$ cat src/rtl/vid_sync_decoder.sv
// Video sync decoder: measures sync timing, tracks lock and emits
// pixel coordinates aligned with the delayed pixel stream.
module vid_sync_decoder #(
    parameter int W           = 11,
    parameter int LOCK_FRAMES = 2,
    parameter bit HS_POL      = 1'b0,
    parameter bit VS_POL      = 1'b0
) (
    input  logic         clk,
    input  logic         rst_n,
    input  logic         hsync_in,
    input  logic         vsync_in,
    input  logic         de_in,
    input  logic [11:0]  rgb_in,
    output logic [11:0]  rgb_out,
    output logic         de_out,
    output logic [W-1:0] x,
    output logic [W-1:0] y,
    output logic         frame_start,
    output logic [W-1:0] h_total,
    output logic [W-1:0] h_active,
    output logic [W-1:0] v_total,
    output logic [W-1:0] v_active,
    output logic         locked,
    output logic         overflow
);
    typedef enum logic [1:0] {S_SEARCH, S_TRACK, S_LOCKED} state_e;

    localparam logic [W-1:0] MAX = '1;
    localparam logic [3:0]   LF  = 4'(LOCK_FRAMES);

    state_e state_q, state_d;
    logic [3:0] match_q, match_d;

    logic hs_q, vs_q, de_q, hs_p_q, vs_p_q;
    logic [11:0] rgb_q, rgb_out_q;
    logic de_out_q, fs_q, fs_d;
    logic [W-1:0] x_q, x_d, y_q, y_d;
    logic [W-1:0] hcnt_q, hcnt_d, hacnt_q, hacnt_d;
    logic [W-1:0] vcnt_q, vcnt_d, vacnt_q, vacnt_d;
    logic line_de_q, line_de_d, frame_de_q, frame_de_d;
    logic [W-1:0] ht_q, ht_d, ha_q, ha_d, vt_q, vt_d, va_q, va_d;
    logic [W-1:0] ref_ht_q, ref_ht_d, ref_ha_q, ref_ha_d;
    logic ref_ok_q, ref_ok_d, ovf_q, ovf_d;

    logic hs_edge, vs_edge, first_de, new_frame, fmatch, h_change;
    logic ov_h, ov_ha, ov_v, ov_va, ov_x, ov_y;
    logic [W-1:0] hcnt_inc, hacnt_inc, vcnt_n, vacnt_inc, x_inc, y_inc;

    function automatic logic [W:0] sinc(input logic [W-1:0] v,
                                        input logic en);
        if (en && v == MAX) return {1'b1, MAX};
        return {1'b0, v + W'(en)};
    endfunction

    assign hs_edge   = (hs_q == HS_POL) && (hs_p_q != HS_POL);
    assign vs_edge   = (vs_q == VS_POL) && (vs_p_q != VS_POL);
    assign first_de  = de_q && (!line_de_q || hs_edge);
    assign new_frame = vs_edge || !frame_de_q;

    // A coincident hsync edge closes its line before the frame is closed.
    always_comb begin
        {ov_h, hcnt_inc}   = sinc(hcnt_q, 1'b1);
        {ov_ha, hacnt_inc} = sinc(hacnt_q, de_q);
        {ov_v, vcnt_n}     = sinc(vcnt_q, hs_edge);
        {ov_va, vacnt_inc} = sinc(vacnt_q, first_de);
        {ov_x, x_inc}      = sinc(x_q, 1'b1);
        {ov_y, y_inc}      = sinc(y_q, 1'b1);

        hcnt_d  = hs_edge ? W'(1) : hcnt_inc;
        hacnt_d = hs_edge ? W'(de_q) : hacnt_inc;
        ht_d    = hs_edge ? hcnt_q : ht_q;
        ha_d    = hs_edge ? hacnt_q : ha_q;
        vcnt_d  = vs_edge ? '0 : vcnt_n;
        vacnt_d = vs_edge ? W'(first_de) : vacnt_inc;
        vt_d    = vs_edge ? vcnt_n : vt_q;
        va_d    = vs_edge ? vacnt_q : va_q;

        line_de_d  = hs_edge ? de_q : (line_de_q | de_q);
        frame_de_d = vs_edge ? first_de : (frame_de_q | first_de);

        x_d  = de_q ? (first_de ? '0 : x_inc) : x_q;
        y_d  = first_de ? (new_frame ? '0 : y_inc) : y_q;
        fs_d = first_de && new_frame && (state_q == S_LOCKED);

        fmatch   = (ht_d == ref_ht_q) && (ha_d == ref_ha_q) &&
                   (vcnt_n == vt_q) && (vacnt_q == va_q);
        h_change = hs_edge && (hcnt_q != ht_q);

        ref_ht_d = vs_edge ? ht_d : ref_ht_q;
        ref_ha_d = vs_edge ? ha_d : ref_ha_q;
        ref_ok_d = vs_edge ? (state_q != S_SEARCH) : ref_ok_q;

        ovf_d = ovf_q | (ov_h & ~hs_edge) | (ov_ha & ~hs_edge) | ov_v |
                (ov_va & ~vs_edge) | (ov_x & de_q & ~first_de) |
                (ov_y & first_de & ~new_frame);
    end

    always_ff @(posedge clk or negedge rst_n) begin
        if (!rst_n) begin
            state_q <= S_SEARCH;
            match_q <= '0;
            hs_q <= 1'b0; vs_q <= 1'b0; de_q <= 1'b0;
            hs_p_q <= 1'b0; vs_p_q <= 1'b0;
            rgb_q <= '0; rgb_out_q <= '0;
            de_out_q <= 1'b0; fs_q <= 1'b0;
            x_q <= '0; y_q <= '0;
            hcnt_q <= '0; hacnt_q <= '0;
            vcnt_q <= '0; vacnt_q <= '0;
            line_de_q <= 1'b0; frame_de_q <= 1'b0;
            ht_q <= '0; ha_q <= '0; vt_q <= '0; va_q <= '0;
            ref_ht_q <= '0; ref_ha_q <= '0;
            ref_ok_q <= 1'b0; ovf_q <= 1'b0;
        end else begin
            state_q <= state_d;
            match_q <= match_d;
            hs_q <= hsync_in; vs_q <= vsync_in; de_q <= de_in;
            hs_p_q <= hs_q; vs_p_q <= vs_q;
            rgb_q <= rgb_in; rgb_out_q <= rgb_q;
            de_out_q <= de_q; fs_q <= fs_d;
            x_q <= x_d; y_q <= y_d;
            hcnt_q <= hcnt_d; hacnt_q <= hacnt_d;
            vcnt_q <= vcnt_d; vacnt_q <= vacnt_d;
            line_de_q <= line_de_d; frame_de_q <= frame_de_d;
            ht_q <= ht_d; ha_q <= ha_d; vt_q <= vt_d; va_q <= va_d;
            ref_ht_q <= ref_ht_d; ref_ha_q <= ref_ha_d;
            ref_ok_q <= ref_ok_d; ovf_q <= ovf_d;
        end
    end

    // The first valid frame after SEARCH counts as the first match.
    always_comb begin
        state_d = state_q;
        match_d = match_q;
        unique case (state_q)
            S_SEARCH: begin
                if (vs_edge) begin
                    state_d = S_TRACK;
                    match_d = '0;
                end
            end
            S_TRACK: begin
                if (vs_edge) begin
                    if (!ref_ok_q) match_d = 4'd1;
                    else if (fmatch)
                        match_d = (match_q >= LF) ? LF : match_q + 4'd1;
                    else match_d = '0;
                    if (match_d >= LF && !ovf_q) state_d = S_LOCKED;
                end
            end
            S_LOCKED: begin
                if (ovf_q || h_change || (vs_edge && !fmatch)) begin
                    state_d = S_TRACK;
                    match_d = '0;
                end
            end
            default: state_d = S_SEARCH;
        endcase
    end

    always_comb begin
        locked = (state_q == S_LOCKED);
    end

    assign rgb_out     = rgb_out_q;
    assign de_out      = de_out_q;
    assign x           = x_q;
    assign y           = y_q;
    assign frame_start = fs_q;
    assign h_total     = ht_q;
    assign h_active    = ha_q;
    assign v_total     = vt_q;
    assign v_active    = va_q;
    assign overflow    = ovf_q;
endmodule

$ cat config.mk
export PLATFORM = asap7
export DESIGN_NAME = vid_sync_decoder
export DESIGN_NICKNAME = d
export VERILOG_FILES = /design/src/rtl/vid_sync_decoder.sv
export SDC_FILE = /design/constraint.sdc
export NUM_CORES = 1
export LEC_CHECK = 0
export ABC_AREA = 1
export ABC_CLOCK_PERIOD_IN_PS = 710
export BUFFER_PORTS_ARGS = -buffer_cell BUFx2_ASAP7_75t_R
export CAP_MARGIN = 20
export CORE_ASPECT_RATIO = 1.1
export CORE_MARGIN = 0.5
export CORE_UTILIZATION = 30
export CORNER = BC
export CTS_BUF_LIST = BUFx8_ASAP7_75t_R
export CTS_CLUSTER_DIAMETER = 15
export DETAILED_ROUTE_END_ITERATION = 6
export SETUP_SLACK_MARGIN = 5.0
export SLEW_MARGIN = 20
export SYNTH_ARGS = -nofsm -noshare
export SYNTH_HDL_FRONTEND = slang
export SYNTH_SLANG_ARGS = --single-unit
$ cat constraint.sdc
# times in ps, capacitances in fF
create_clock -name clk -period 710 [get_ports clk]
set_input_delay 106.5 -clock clk [delete_from_list [all_inputs] [get_ports clk]]
set_output_delay 106.5 -clock clk [all_outputs]
set_load 5 [all_outputs]
==> impl_metrics.yaml, run 1 <==
run_status:
  status: "finished, final reports clean"
power_and_ir_drop:
  p_seq_frac: 0.369
  power_switching_mw: 0.377
  p_leak_nw: 83.3
  fin_total_pwr_mw: 0.954
  combPwrFrac: 0.334
  ir_drop_mv: 1.77
  clock_power_share: 0.297
  p_int_mw: 0.577
  power.density_nw_per_um2: 5630
  switching_share: 0.395
synth:
  synth_top_area_share: 0.442
  syn_area_per_cell_um2: 0.135
  ys_seq_area_frac: 0.442
  synth-seq-cells: 171
  yosys-top-cells-area: "DFFASRHQNx1 (44%), NAND2x1 (11%), NOR2x1 (8.6%), XOR2x2 (6.3%), INVx1 (6.2%)"
  synth_area_um2: 147
  synthTopCellsByCount: "INVx1 (207), NAND2x1 (179), DFFASRHQNx1 (171)"
  synthArstFlopShare: 1.00
  synth-main-ff-cell: "DFFASRHQNx1"
  synth.distinct_cells: 36
  netlist_instances: 1088
  yosysMostFrequentCell: "INVx1"
  yosys_warnings: 1
  netlist.top_cell.by_area: "DFFASRHQNx1"
place:
  gp_congestion: 0.557
  hpwl_mm: 2.08
  portBuffers: 98
  placed_area_um2: 164
timing:
  fmax_ghz: 2.41
  rsz0062_at_grt: "false"
  tns_ps: 0
  finalMaxSlewViolations: 0
  fin_skew_ps: 4.49
  tightest_slew_ps: 223
  min_period_ps: 414
  post-route-period-util: 0.584
  maxSlewHeadroom: 0.304
  hold_viol: 0
  setup_viol_count_final: 0
cts:
  cts_setup_buffers: 0
  cts-resized-gates: 0
  cts.clk_slew.worst_paths_ps: 14
  cts_hold_buf: 0
  insertion_delay_ps: 52
  cts_tree: "built"
  clk_path_buf_depth: 2
  htree_levels: 4
  clock_sinks: 171
  numCtsBuffers: 17
  cts_root_buffer: "BUFx8"
global_route:
  grt_usage: 0.0665
  grt_max_degree: 100
  overflow: 0
  grt_pass1_wl_mm: 4.43
  grt_pass1_vias: 8748
setup_path:
  path_buf_inv: 2
  cp_slowest_cell: "NOR2x1"
  critical_path.max_fanout: 28
  end_kind: "register"
  cp_top_family: "simple AND/OR/NAND/NOR gates"
  arrival_ps: 452
  slowest_delay_ps: 86
  path_cells: "INVx3 -> NOR2x1 -> BUFx3 -> AND3x1 -> NOR2x1 -> OAI21x1 -> XOR2x2 -> NOR2x1 -> NAND2x1 -> NOR2x1 -> NAND2x2 -> NOR2x2 -> NAND2x2 -> NAND2x1 -> NAND2x1"
  crit_required_ps: 748
  critPathMostFrequentCell: "NOR2x1"
  cp-start-kind: "register"
  critical_path_class: "register to register"
floorplan:
  die_h_um: 24.2
  fp.dieW_um: 22.1
  rows: 85
  dieArea_um2: 534
  core_um2: 482
  ioPinCount: 99
  initial_utilization: 0.304
detailed_routing:
  wl_m3_mm: 1.43
  viasPerCell: 6.14
  drcViolationCount: 0
  wl_per_cell_um: 1.85
  drtIter0Drc: 202
  vias: 9399
  drtPass1Iterations: 5
  drt-total-wl_mm: 2.83
  drtAntennaViolNets: 0
  wl_m4_um: 187
  wirelength_m2_mm: 1.14
finish:
  drive_gt1_frac: 0.187
  area.growth.synth_to_final_pct: 15.4
  design_area_um2: 169
  finalNetCount: 1364
  final-seq-area_um2: 64.8
  fillers: 2321
  diodes: 0
  multi_input_area_um2: 70.0
min_path:
  hp-class: "register to register"
job:
  drv_cap: 0
routing by layer:
layer,track usage,part of all wire,vias to the layer above
M3,0.133,0.50,353
M4,0.0282,0.066,102
M6,0,0,0
M7,0,0,-
M1,-,-,3678
M5,0.0179,0.029,0
M2,0.147,0.40,5266
cell type report:
cell class	instances	area share
Multi-Input combinational cell	671	0.413
Tie cell	171	0.0442
Clock buffer	20	0.0207
Clock inverter	12	0.00887
Timing Repair Buffer	103	0.0455
Tap cell	170	0.0293
Inverter	212	0.0555
Sequential cell	171	0.383
registers in the layout (all words and copies together) (netlist names), 2 cells and up:
| register | flops |
|---|---|
| rgb_q | 12 |
| match_q | 2 |
| rgb_out | 12 |
| vcnt_q | 11 |
| state_q | 2 |
| v_active | 11 |
| hacnt_q | 11 |
| h_active | 11 |
| x | 11 |
| ref_ht_q | 11 |
| vacnt_q | 11 |
| ref_ha_q | 11 |
| y | 11 |
| v_total | 11 |
| hcnt_q | 11 |
| h_total | 11 |
layout by cell type, fill, tap and decap left out, drive strengths merged, types with 15 or more instances in the layout:
master       n
AND2        18
AND3        15
AO21        82
AOI21       61
BUF        123
DFFASRHQN  171
INV        222
NAND2      184
NOR2       149
OAI21       20
TIEHI      171
XOR2        59
kinds of logic (layout without fill, tap and decap cells):
logic type | after synthesis | in the layout | synth area share
and+or+nand+nor | 400 | 400 | 0.253
DFF | 171 | 171 | 0.442
other | 1 | 171 | 0.000298
xor gates and xnor gates | 73 | 73 | 0.0799
buffers and inverters | 245 | 347 | 0.0812
AOI/OAI and AO/OA | 198 | 198 | 0.143
power by group through the flow:
stage	clock network (mW)	logic, mW	registers [mW]
after floorplan	0	0.275	0.350
after global placement	0	0.319	0.359
after detailed placement	0	0.320	0.359
after CTS	0.292	0.321	0.353
after global routing	0.303	0.335	0.355
final	0.284	0.318	0.352
final timing paths:
check                               from     endpoint  slack [ps]  cells past startpoint
min in group asynchronous          rst_n  ref_ha_q[6]          64                      1
worst max register to register      hs_q   state_q[0]         296                     15
worst max-delay path                hs_q   state_q[0]         296                     15
worst min register to register  rgb_q[2]   rgb_out[2]          31                      1
max in group asynchronous          rst_n   rgb_out[6]         529                      2
worst min-delay path            rgb_q[2]   rgb_out[2]          31                      1
worst reg2reg max path: stages, from the launching register on:
cell	delay (ps)
DFFASRHQNx1	63
INVx3	10
NOR2x1	86
BUFx3	53
AND3x1	41
NOR2x1	10
OAI21x1	17
XOR2x2	29
NOR2x1	9
NAND2x1	11
NOR2x1	15
NAND2x2	18
NOR2x2	11
NAND2x2	11
NAND2x1	8
NAND2x1	8
per-stage QoR:
step | setup WS, ps | hold slack, ps | instances | utilization
global placement | 303 | 30.9 | 1498 | 0.341
CTS | 295 | 31.4 | 1530 | 0.351
detailed placement | 299 | 31.2 | 1498 | 0.341
floorplan | 418 | 30.8 | 1258 | -
global route | 279 | 32.1 | 1530 | 0.351
finish | 296 | 31.0 | 1530 | 0.351
Power figures use the tool's default switching activity.
==> run 2: changes to the inputs <==
--- a/config.mk
+++ b/config.mk
@@ -5,8 +5,8 @@
 export SDC_FILE = /design/constraint.sdc
 export NUM_CORES = 1
 export LEC_CHECK = 0
-export ABC_AREA = 1
-export ABC_CLOCK_PERIOD_IN_PS = 710
+export ABC_AREA = 0
+export ABC_CLOCK_PERIOD_IN_PS = 390
 export BUFFER_PORTS_ARGS = -buffer_cell BUFx2_ASAP7_75t_R
 export CAP_MARGIN = 20
 export CORE_ASPECT_RATIO = 1.1
==> constraint.sdc (replaced) <==
# times in ps, capacitances in fF
create_clock -name clk -period 390 [get_ports clk]
set_input_delay 58.5 -clock clk [delete_from_list [all_inputs] [get_ports clk]]
set_output_delay 58.5 -clock clk [all_outputs]
set_load 5 [all_outputs]
==> run 2 against run 1 <==
  * Worst setup slack worse by 270 ps
  * Area after synthesis down 14%
  * Synthesized cell count down 24%
  * Non-clock buffer count grew 10
  * Sequential power increased by 84%
  * Cell count is 17% lower
  * Clock power rose by 75%
  * Flip-flop and latch count is the same
  * Die area decreased by 14%
  * Critical endpoint is now state_q[1]
==> impl_metrics.yaml, run 2 <==
cts:
  cts_tree: "built"
  cts.clk_slew.worst_paths_ps: 17
  clock_sinks: 171
  cts-resized-gates: 0
  numCtsBuffers: 17
  cts_root_buffer: "BUFx8"
  cts_hold_buf: 0
  cts_setup_buffers: 0
  htree_levels: 4
  clk_path_buf_depth: 2
  insertion_delay_ps: 51
timing:
  post-route-period-util: 0.931
  min_period_ps: 363
  hold_viol: 0
  tightest_slew_ps: 183
  rsz0062_at_grt: "false"
  maxSlewHeadroom: 0.427
  fmax_ghz: 2.75
  finalMaxSlewViolations: 0
  setup_viol_count_final: 0
  tns_ps: 0
  fin_skew_ps: 4.44
detailed_routing:
  drcViolationCount: 0
  drt-total-wl_mm: 2.55
  vias: 8353
  drtPass1Iterations: 4
  drtAntennaViolNets: 0
  viasPerCell: 6.60
  wl_per_cell_um: 2.01
  drtIter0Drc: 125
setup_path:
  end_kind: "register"
  crit_required_ps: 424
  arrival_ps: 398
  cp-start-kind: "register"
  critical_path.max_fanout: 9
  critical_path_class: "register to register"
place:
  portBuffers: 98
  gp_congestion: 0.576
  dp.cells: 1233
  hpwl_mm: 1.86
  placed_area_um2: 143
finish:
  stdcell_count: 1265
  final_cell_mix: "DFFASRHQNx1 (171), TIEHIx1 (171), INVx1 (113)"
  finalNetCount: 1111
  area.growth.synth_to_final_pct: 18.2
  diodes: 0
  design_area_um2: 149
  drive_gt1_frac: 0.280
synth:
  yosys-top-cells-area: "DFFASRHQNx1 (52%), AO21x1 (5.3%), XOR2x2 (4.2%), INVx1 (3.9%), OA21x2 (3.5%)"
  yosysMostFrequentCell: "DFFASRHQNx1"
  synth-main-ff-cell: "DFFASRHQNx1"
  synth_top_area_share: 0.516
  synth.distinct_cells: 37
  ys_seq_area_frac: 0.516
  synthTopCellsByCount: "DFFASRHQNx1 (171), INVx1 (113), AO21x1 (76)"
  netlist.top_cell.by_area: "DFFASRHQNx1"
  synth_area_um2: 126
  synth-seq-cells: 171
  netlist_instances: 828
  yosys_warnings: 1
  synthArstFlopShare: 1.00
  syn_area_per_cell_um2: 0.152
global_route:
  overflow: 0
  grt_pass1_vias: 7594
  grt_usage: 0.0687
  grt_max_degree: 79
  grt_pass1_wl_mm: 4.00
power_and_ir_drop:
  fin_total_pwr_mw: 1.58
  p_leak_nw: 70.4
  power_switching_mw: 0.575
  power.density_nw_per_um2: 10600
  p_seq_frac: 0.411
  p_int_mw: 1.00
  switching_share: 0.364
  clock_power_share: 0.315
  combPwrFrac: 0.274
  ir_drop_mv: 3.98
floorplan:
  ioPinCount: 99
  initial_utilization: 0.303
  die_h_um: 22.5
  rows: 79
  fp.dieW_um: 20.5
  dieArea_um2: 461
  core_um2: 415
min_path:
  hp-class: "input port to register"
job:
  drv_cap: 0
run_status:
  status: "finished, final reports clean"
==> run 2: cell count changes after synthesis, moves of 11 or more <==
cell / change
OR3x1: +47
NAND3x1: -12
NOR2x1: -99
NAND2x1: -141
OR2x2: +25
INVx1: -94
AOI21x1: -43
OR4x1: +11
AND3x1: +20
OA21x2: +34
XOR2x2: -25
==> run 2: stage by stage <==
stage          utilization  setup slack (ps)  hold WS [ps]
3_3_place_gp         0.346              39.7          30.9
2_1_floorplan            -              55.1          30.8
4_1_cts              0.358              31.8          2.11
5_1_grt              0.358              21.4         0.484
3_5_place_dp         0.346              35.0          31.3
6_report             0.358              26.9          5.05
==> run 2: power by group through the flow <==
stage	logic [mW]	clock network, mW	registers (mW)
3_3_place_gp	0.432	0	0.660
2_1_floorplan	0.357	0	0.646
5_1_grt	0.452	0.526	0.654
4_1_cts	0.434	0.505	0.649
6_report	0.432	0.496	0.649
3_5_place_dp	0.433	0	0.660
==> run 2: layout make-up <==
type | instances | area (µm²)
tap | 158 | 4.61
clock inverter | 15 | 2.22
timing repair buffer | 113 | 8.59
inverter | 115 | 5.12
sequential | 171 | 64.8
tie | 171 | 7.48
clock buffer | 17 | 2.97
fill | 1998 | 266
multi-input combinational | 505 | 52.8
==> run 2: path summary, 6_finish.rpt <==
path | cells after the start | end | slack, ps | start
max | 10 | state_q[1] | 27 | hs_q
max in group asynchronous | 2 | rgb_q[7] | 292 | rst_n
min in group asynchronous | 1 | ref_ha_q[4] | 10 | rst_n
min | 1 | rgb_q[6] | 5 | rgb_in[6]
max reg2reg | 10 | state_q[1] | 27 | hs_q
min reg2reg | 1 | rgb_out[4] | 31 | rgb_q[4]
==> run 2: worst max-delay path: stages (launching register included) <==
cell	delay [ps]
DFFASRHQNx1	67
INVx5	18
OR5x1	36
NOR2x1	34
AO21x1	29
AO22x2	22
OR4x1	26
OR4x1	27
OR4x2	37
OR4x1	33
OAI22x1	12
==> run 2: cells by family (layout without fill, tap and decap cells) <==
family	Yosys count	in the layout	share of synthesized area
AOI/OAI and AO/OA	189	189	0.158
xor gates and xnor gates	57	57	0.0727
buffers and inverters	151	260	0.0639
DFF	171	171	0.516
other	1	171	0.000348
and+or+nand+nor	259	259	0.189
==> run 2: per-layer routing <==
layer  share of wire  routed length, µm  GRT usage  vias to the layer above
M7                 0                  0          0                        -
M6                 0                  0          0                        0
M5             0.024                 61     0.0163                        0
M4             0.074                189     0.0189                       69
M3              0.50               1270      0.138                      390
M2              0.40               1030      0.164                     4799
M1                 -                  -          -                     3095
==> run 3: changes to the inputs <==
--- a/config.mk
+++ b/config.mk
@@ -7,7 +7,7 @@
 export LEC_CHECK = 0
 export ABC_AREA = 0
 export ABC_CLOCK_PERIOD_IN_PS = 390
-export BUFFER_PORTS_ARGS = -buffer_cell BUFx2_ASAP7_75t_R
+export BUFFER_PORTS_ARGS = -buffer_cell BUFx3_ASAP7_75t_R
 export CAP_MARGIN = 20
 export CORE_ASPECT_RATIO = 1.1
 export CORE_MARGIN = 0.5
==> run 3 against run 2 <==
  * Count of clock-buffer cells in the layout increased by 2
  * Critical path depth is the same
  * Utilization grew 0.35 points
  * Sequential share of layout area decreased by 0.42 points
  * Via count down 0.16%
  * Flip-flop and latch count is the same
  * Worst hold slack worse by 0.51 ps
  * Cell count is essentially flat
  * Largest cell class unchanged
==> impl_metrics.yaml, run 3 (synthesized netlist as in run 2, its figures left out) <==
setup_path:
  worstReg2RegStart: "hs_q"
  rrSetupSlack_ps: 20
  critical_path.max_fanout: 11
  crit_required_ps: 425
  end_kind: "register"
  reg2reg_to: "state_q[1]"
  arrival_ps: 405
  cp-start-kind: "register"
  critical_path_class: "register to register"
  ff2ff_path_depth: 10
cts:
  cts_setup_buffers: 0
  cts-resized-gates: 0
  cts_tree: "built"
  cts_root_buffer: "BUFx8"
  cts_hold_buf: 0
  numCtsBuffers: 17
  htree_levels: 4
  cts.clk_slew.worst_paths_ps: 15
  clk_path_buf_depth: 2
  clock_sinks: 171
  insertion_delay_ps: 51
power_and_ir_drop:
  ir_drop_mv: 3.50
  power.density_nw_per_um2: 10800
  p_leak_nw: 73.0
global_route:
  grt_max_degree: 71
  overflow: 0
  grt_usage: 0.0684
  grt_pass1_wl_mm: 3.97
  grt_pass1_vias: 7390
timing:
  maxSlewHeadroom: 0.571
  hold_viol: 0
  tns_ps: 0
  fin_skew_ps: 4.45
  post-route-period-util: 0.948
  finalMaxSlewViolations: 0
  fmax_ghz: 2.71
  tightest_slew_ps: 137
  setup_viol_count_final: 0
  setup_ws_ps: 20.4
  rsz0062_at_grt: "false"
  min_period_ps: 370
min_path:
  hold_end: "rgb_q[3]"
  min_path_cells: 1
  hp-class: "input port to register"
  hp-start: "rgb_in[3]"
detailed_routing:
  drt-total-wl_mm: 2.53
  drtAntennaViolNets: 0
  wl_per_cell_um: 2.00
  drtPass1Iterations: 4
  drtIter0Drc: 216
  viasPerCell: 6.60
  vias: 8340
  drcViolationCount: 0
floorplan:
  dieArea_um2: 461
  initial_utilization: 0.303
  fp.dieW_um: 20.5
  rows: 79
  core_um2: 415
  die_h_um: 22.5
  ioPinCount: 99
finish:
  drive_gt1_frac: 0.279
  diodes: 0
  final_cell_mix: "DFFASRHQNx1 (171), TIEHIx1 (171), INVx1 (113)"
  finalNetCount: 1110
  design_area_um2: 150
  area.growth.synth_to_final_pct: 19.4
  fillers: 2017
place:
  hpwl_mm: 1.84
  gp_congestion: 0.567
  portBuffers: 98
  placed_area_um2: 145
  pre_cts_slack_ps: 26.6
job:
  drv_cap: 0
run_status:
  status: "finished, final reports clean"
## run 3: cell count changes in the layout (fill, tap and decap cells not counted), sizes merged
cell | previous run | this run
CKINVDC | 4 | 3
INV | 126 | 125
BUF | 130 | 131
## run 3: stage by stage
stage | util | hold WS, ps | cells | power, mW
6_report | 0.362 | 4.54 | 1264 | 1.62
5_1_grt | 0.362 | 0.0222 | 1264 | 1.67
4_1_cts | 0.362 | 1.17 | 1264 | 1.63
3_5_place_dp | 0.349 | 31.3 | 1232 | 1.11
3_3_place_gp | 0.349 | 31.0 | 1232 | 1.11
2_1_floorplan | - | 30.8 | 998 | 1.00
## run 3: critical path, stage by stage, from the launching register on
cell	delay, ps
DFFASRHQNx1	69
INVx5	18
OR5x1	43
NOR2x1	32
AO21x1	29
AO22x2	23
OR4x1	26
OR4x1	28
OR4x2	37
OR4x1	33
OAI22x1	12
## run 3: routing by layer
layer  up-vias  global-route usage  routed length [µm]
M2        4801               0.168                1050
M7           -                   0                   0
M4          76              0.0203                 174
M1        3093                   -                   -
M3         370               0.133                1260
M5           0              0.0149                  51
M6           0                   0                   0
## run 3: how the worst max path moves through the flow
stage	cells after the start	startpoint	end	slack, ps
floorplan	11	vcnt_q[2]	state_q[1]	55
global placement	10	hs_q	state_q[1]	30
detailed placement	10	hs_q	state_q[1]	27
CTS	10	hs_q	state_q[1]	23
global route	10	hs_q	state_q[1]	12
finish	10	hs_q	state_q[1]	20
## run 3: power breakdown
group / switching, mW / leakage, nW / total (mW) / internal [mW]
combinational: 0.227 / 50.1 / 0.447 / 0.220
clock: 0.275 / 3.91 / 0.519 / 0.245
sequential: 0.0759 / 19.0 / 0.649 / 0.573
total: 0.577 / 73.0 / 1.62 / 1.04
## run 3: final cells by class
| class | instances | area [µm²] | area share |
|---|---|---|---|
| clock buffer | 19 | 3.32 | 0.0222 |
| clock inverter | 13 | 1.92 | 0.0128 |
| inverter | 115 | 5.12 | 0.0341 |
| multi-input combinational | 505 | 52.8 | 0.352 |
| sequential | 171 | 64.8 | 0.432 |
| tap | 158 | 4.61 | 0.0307 |
| tie | 171 | 7.48 | 0.0499 |
| timing repair buffer | 112 | 9.97 | 0.0665 |
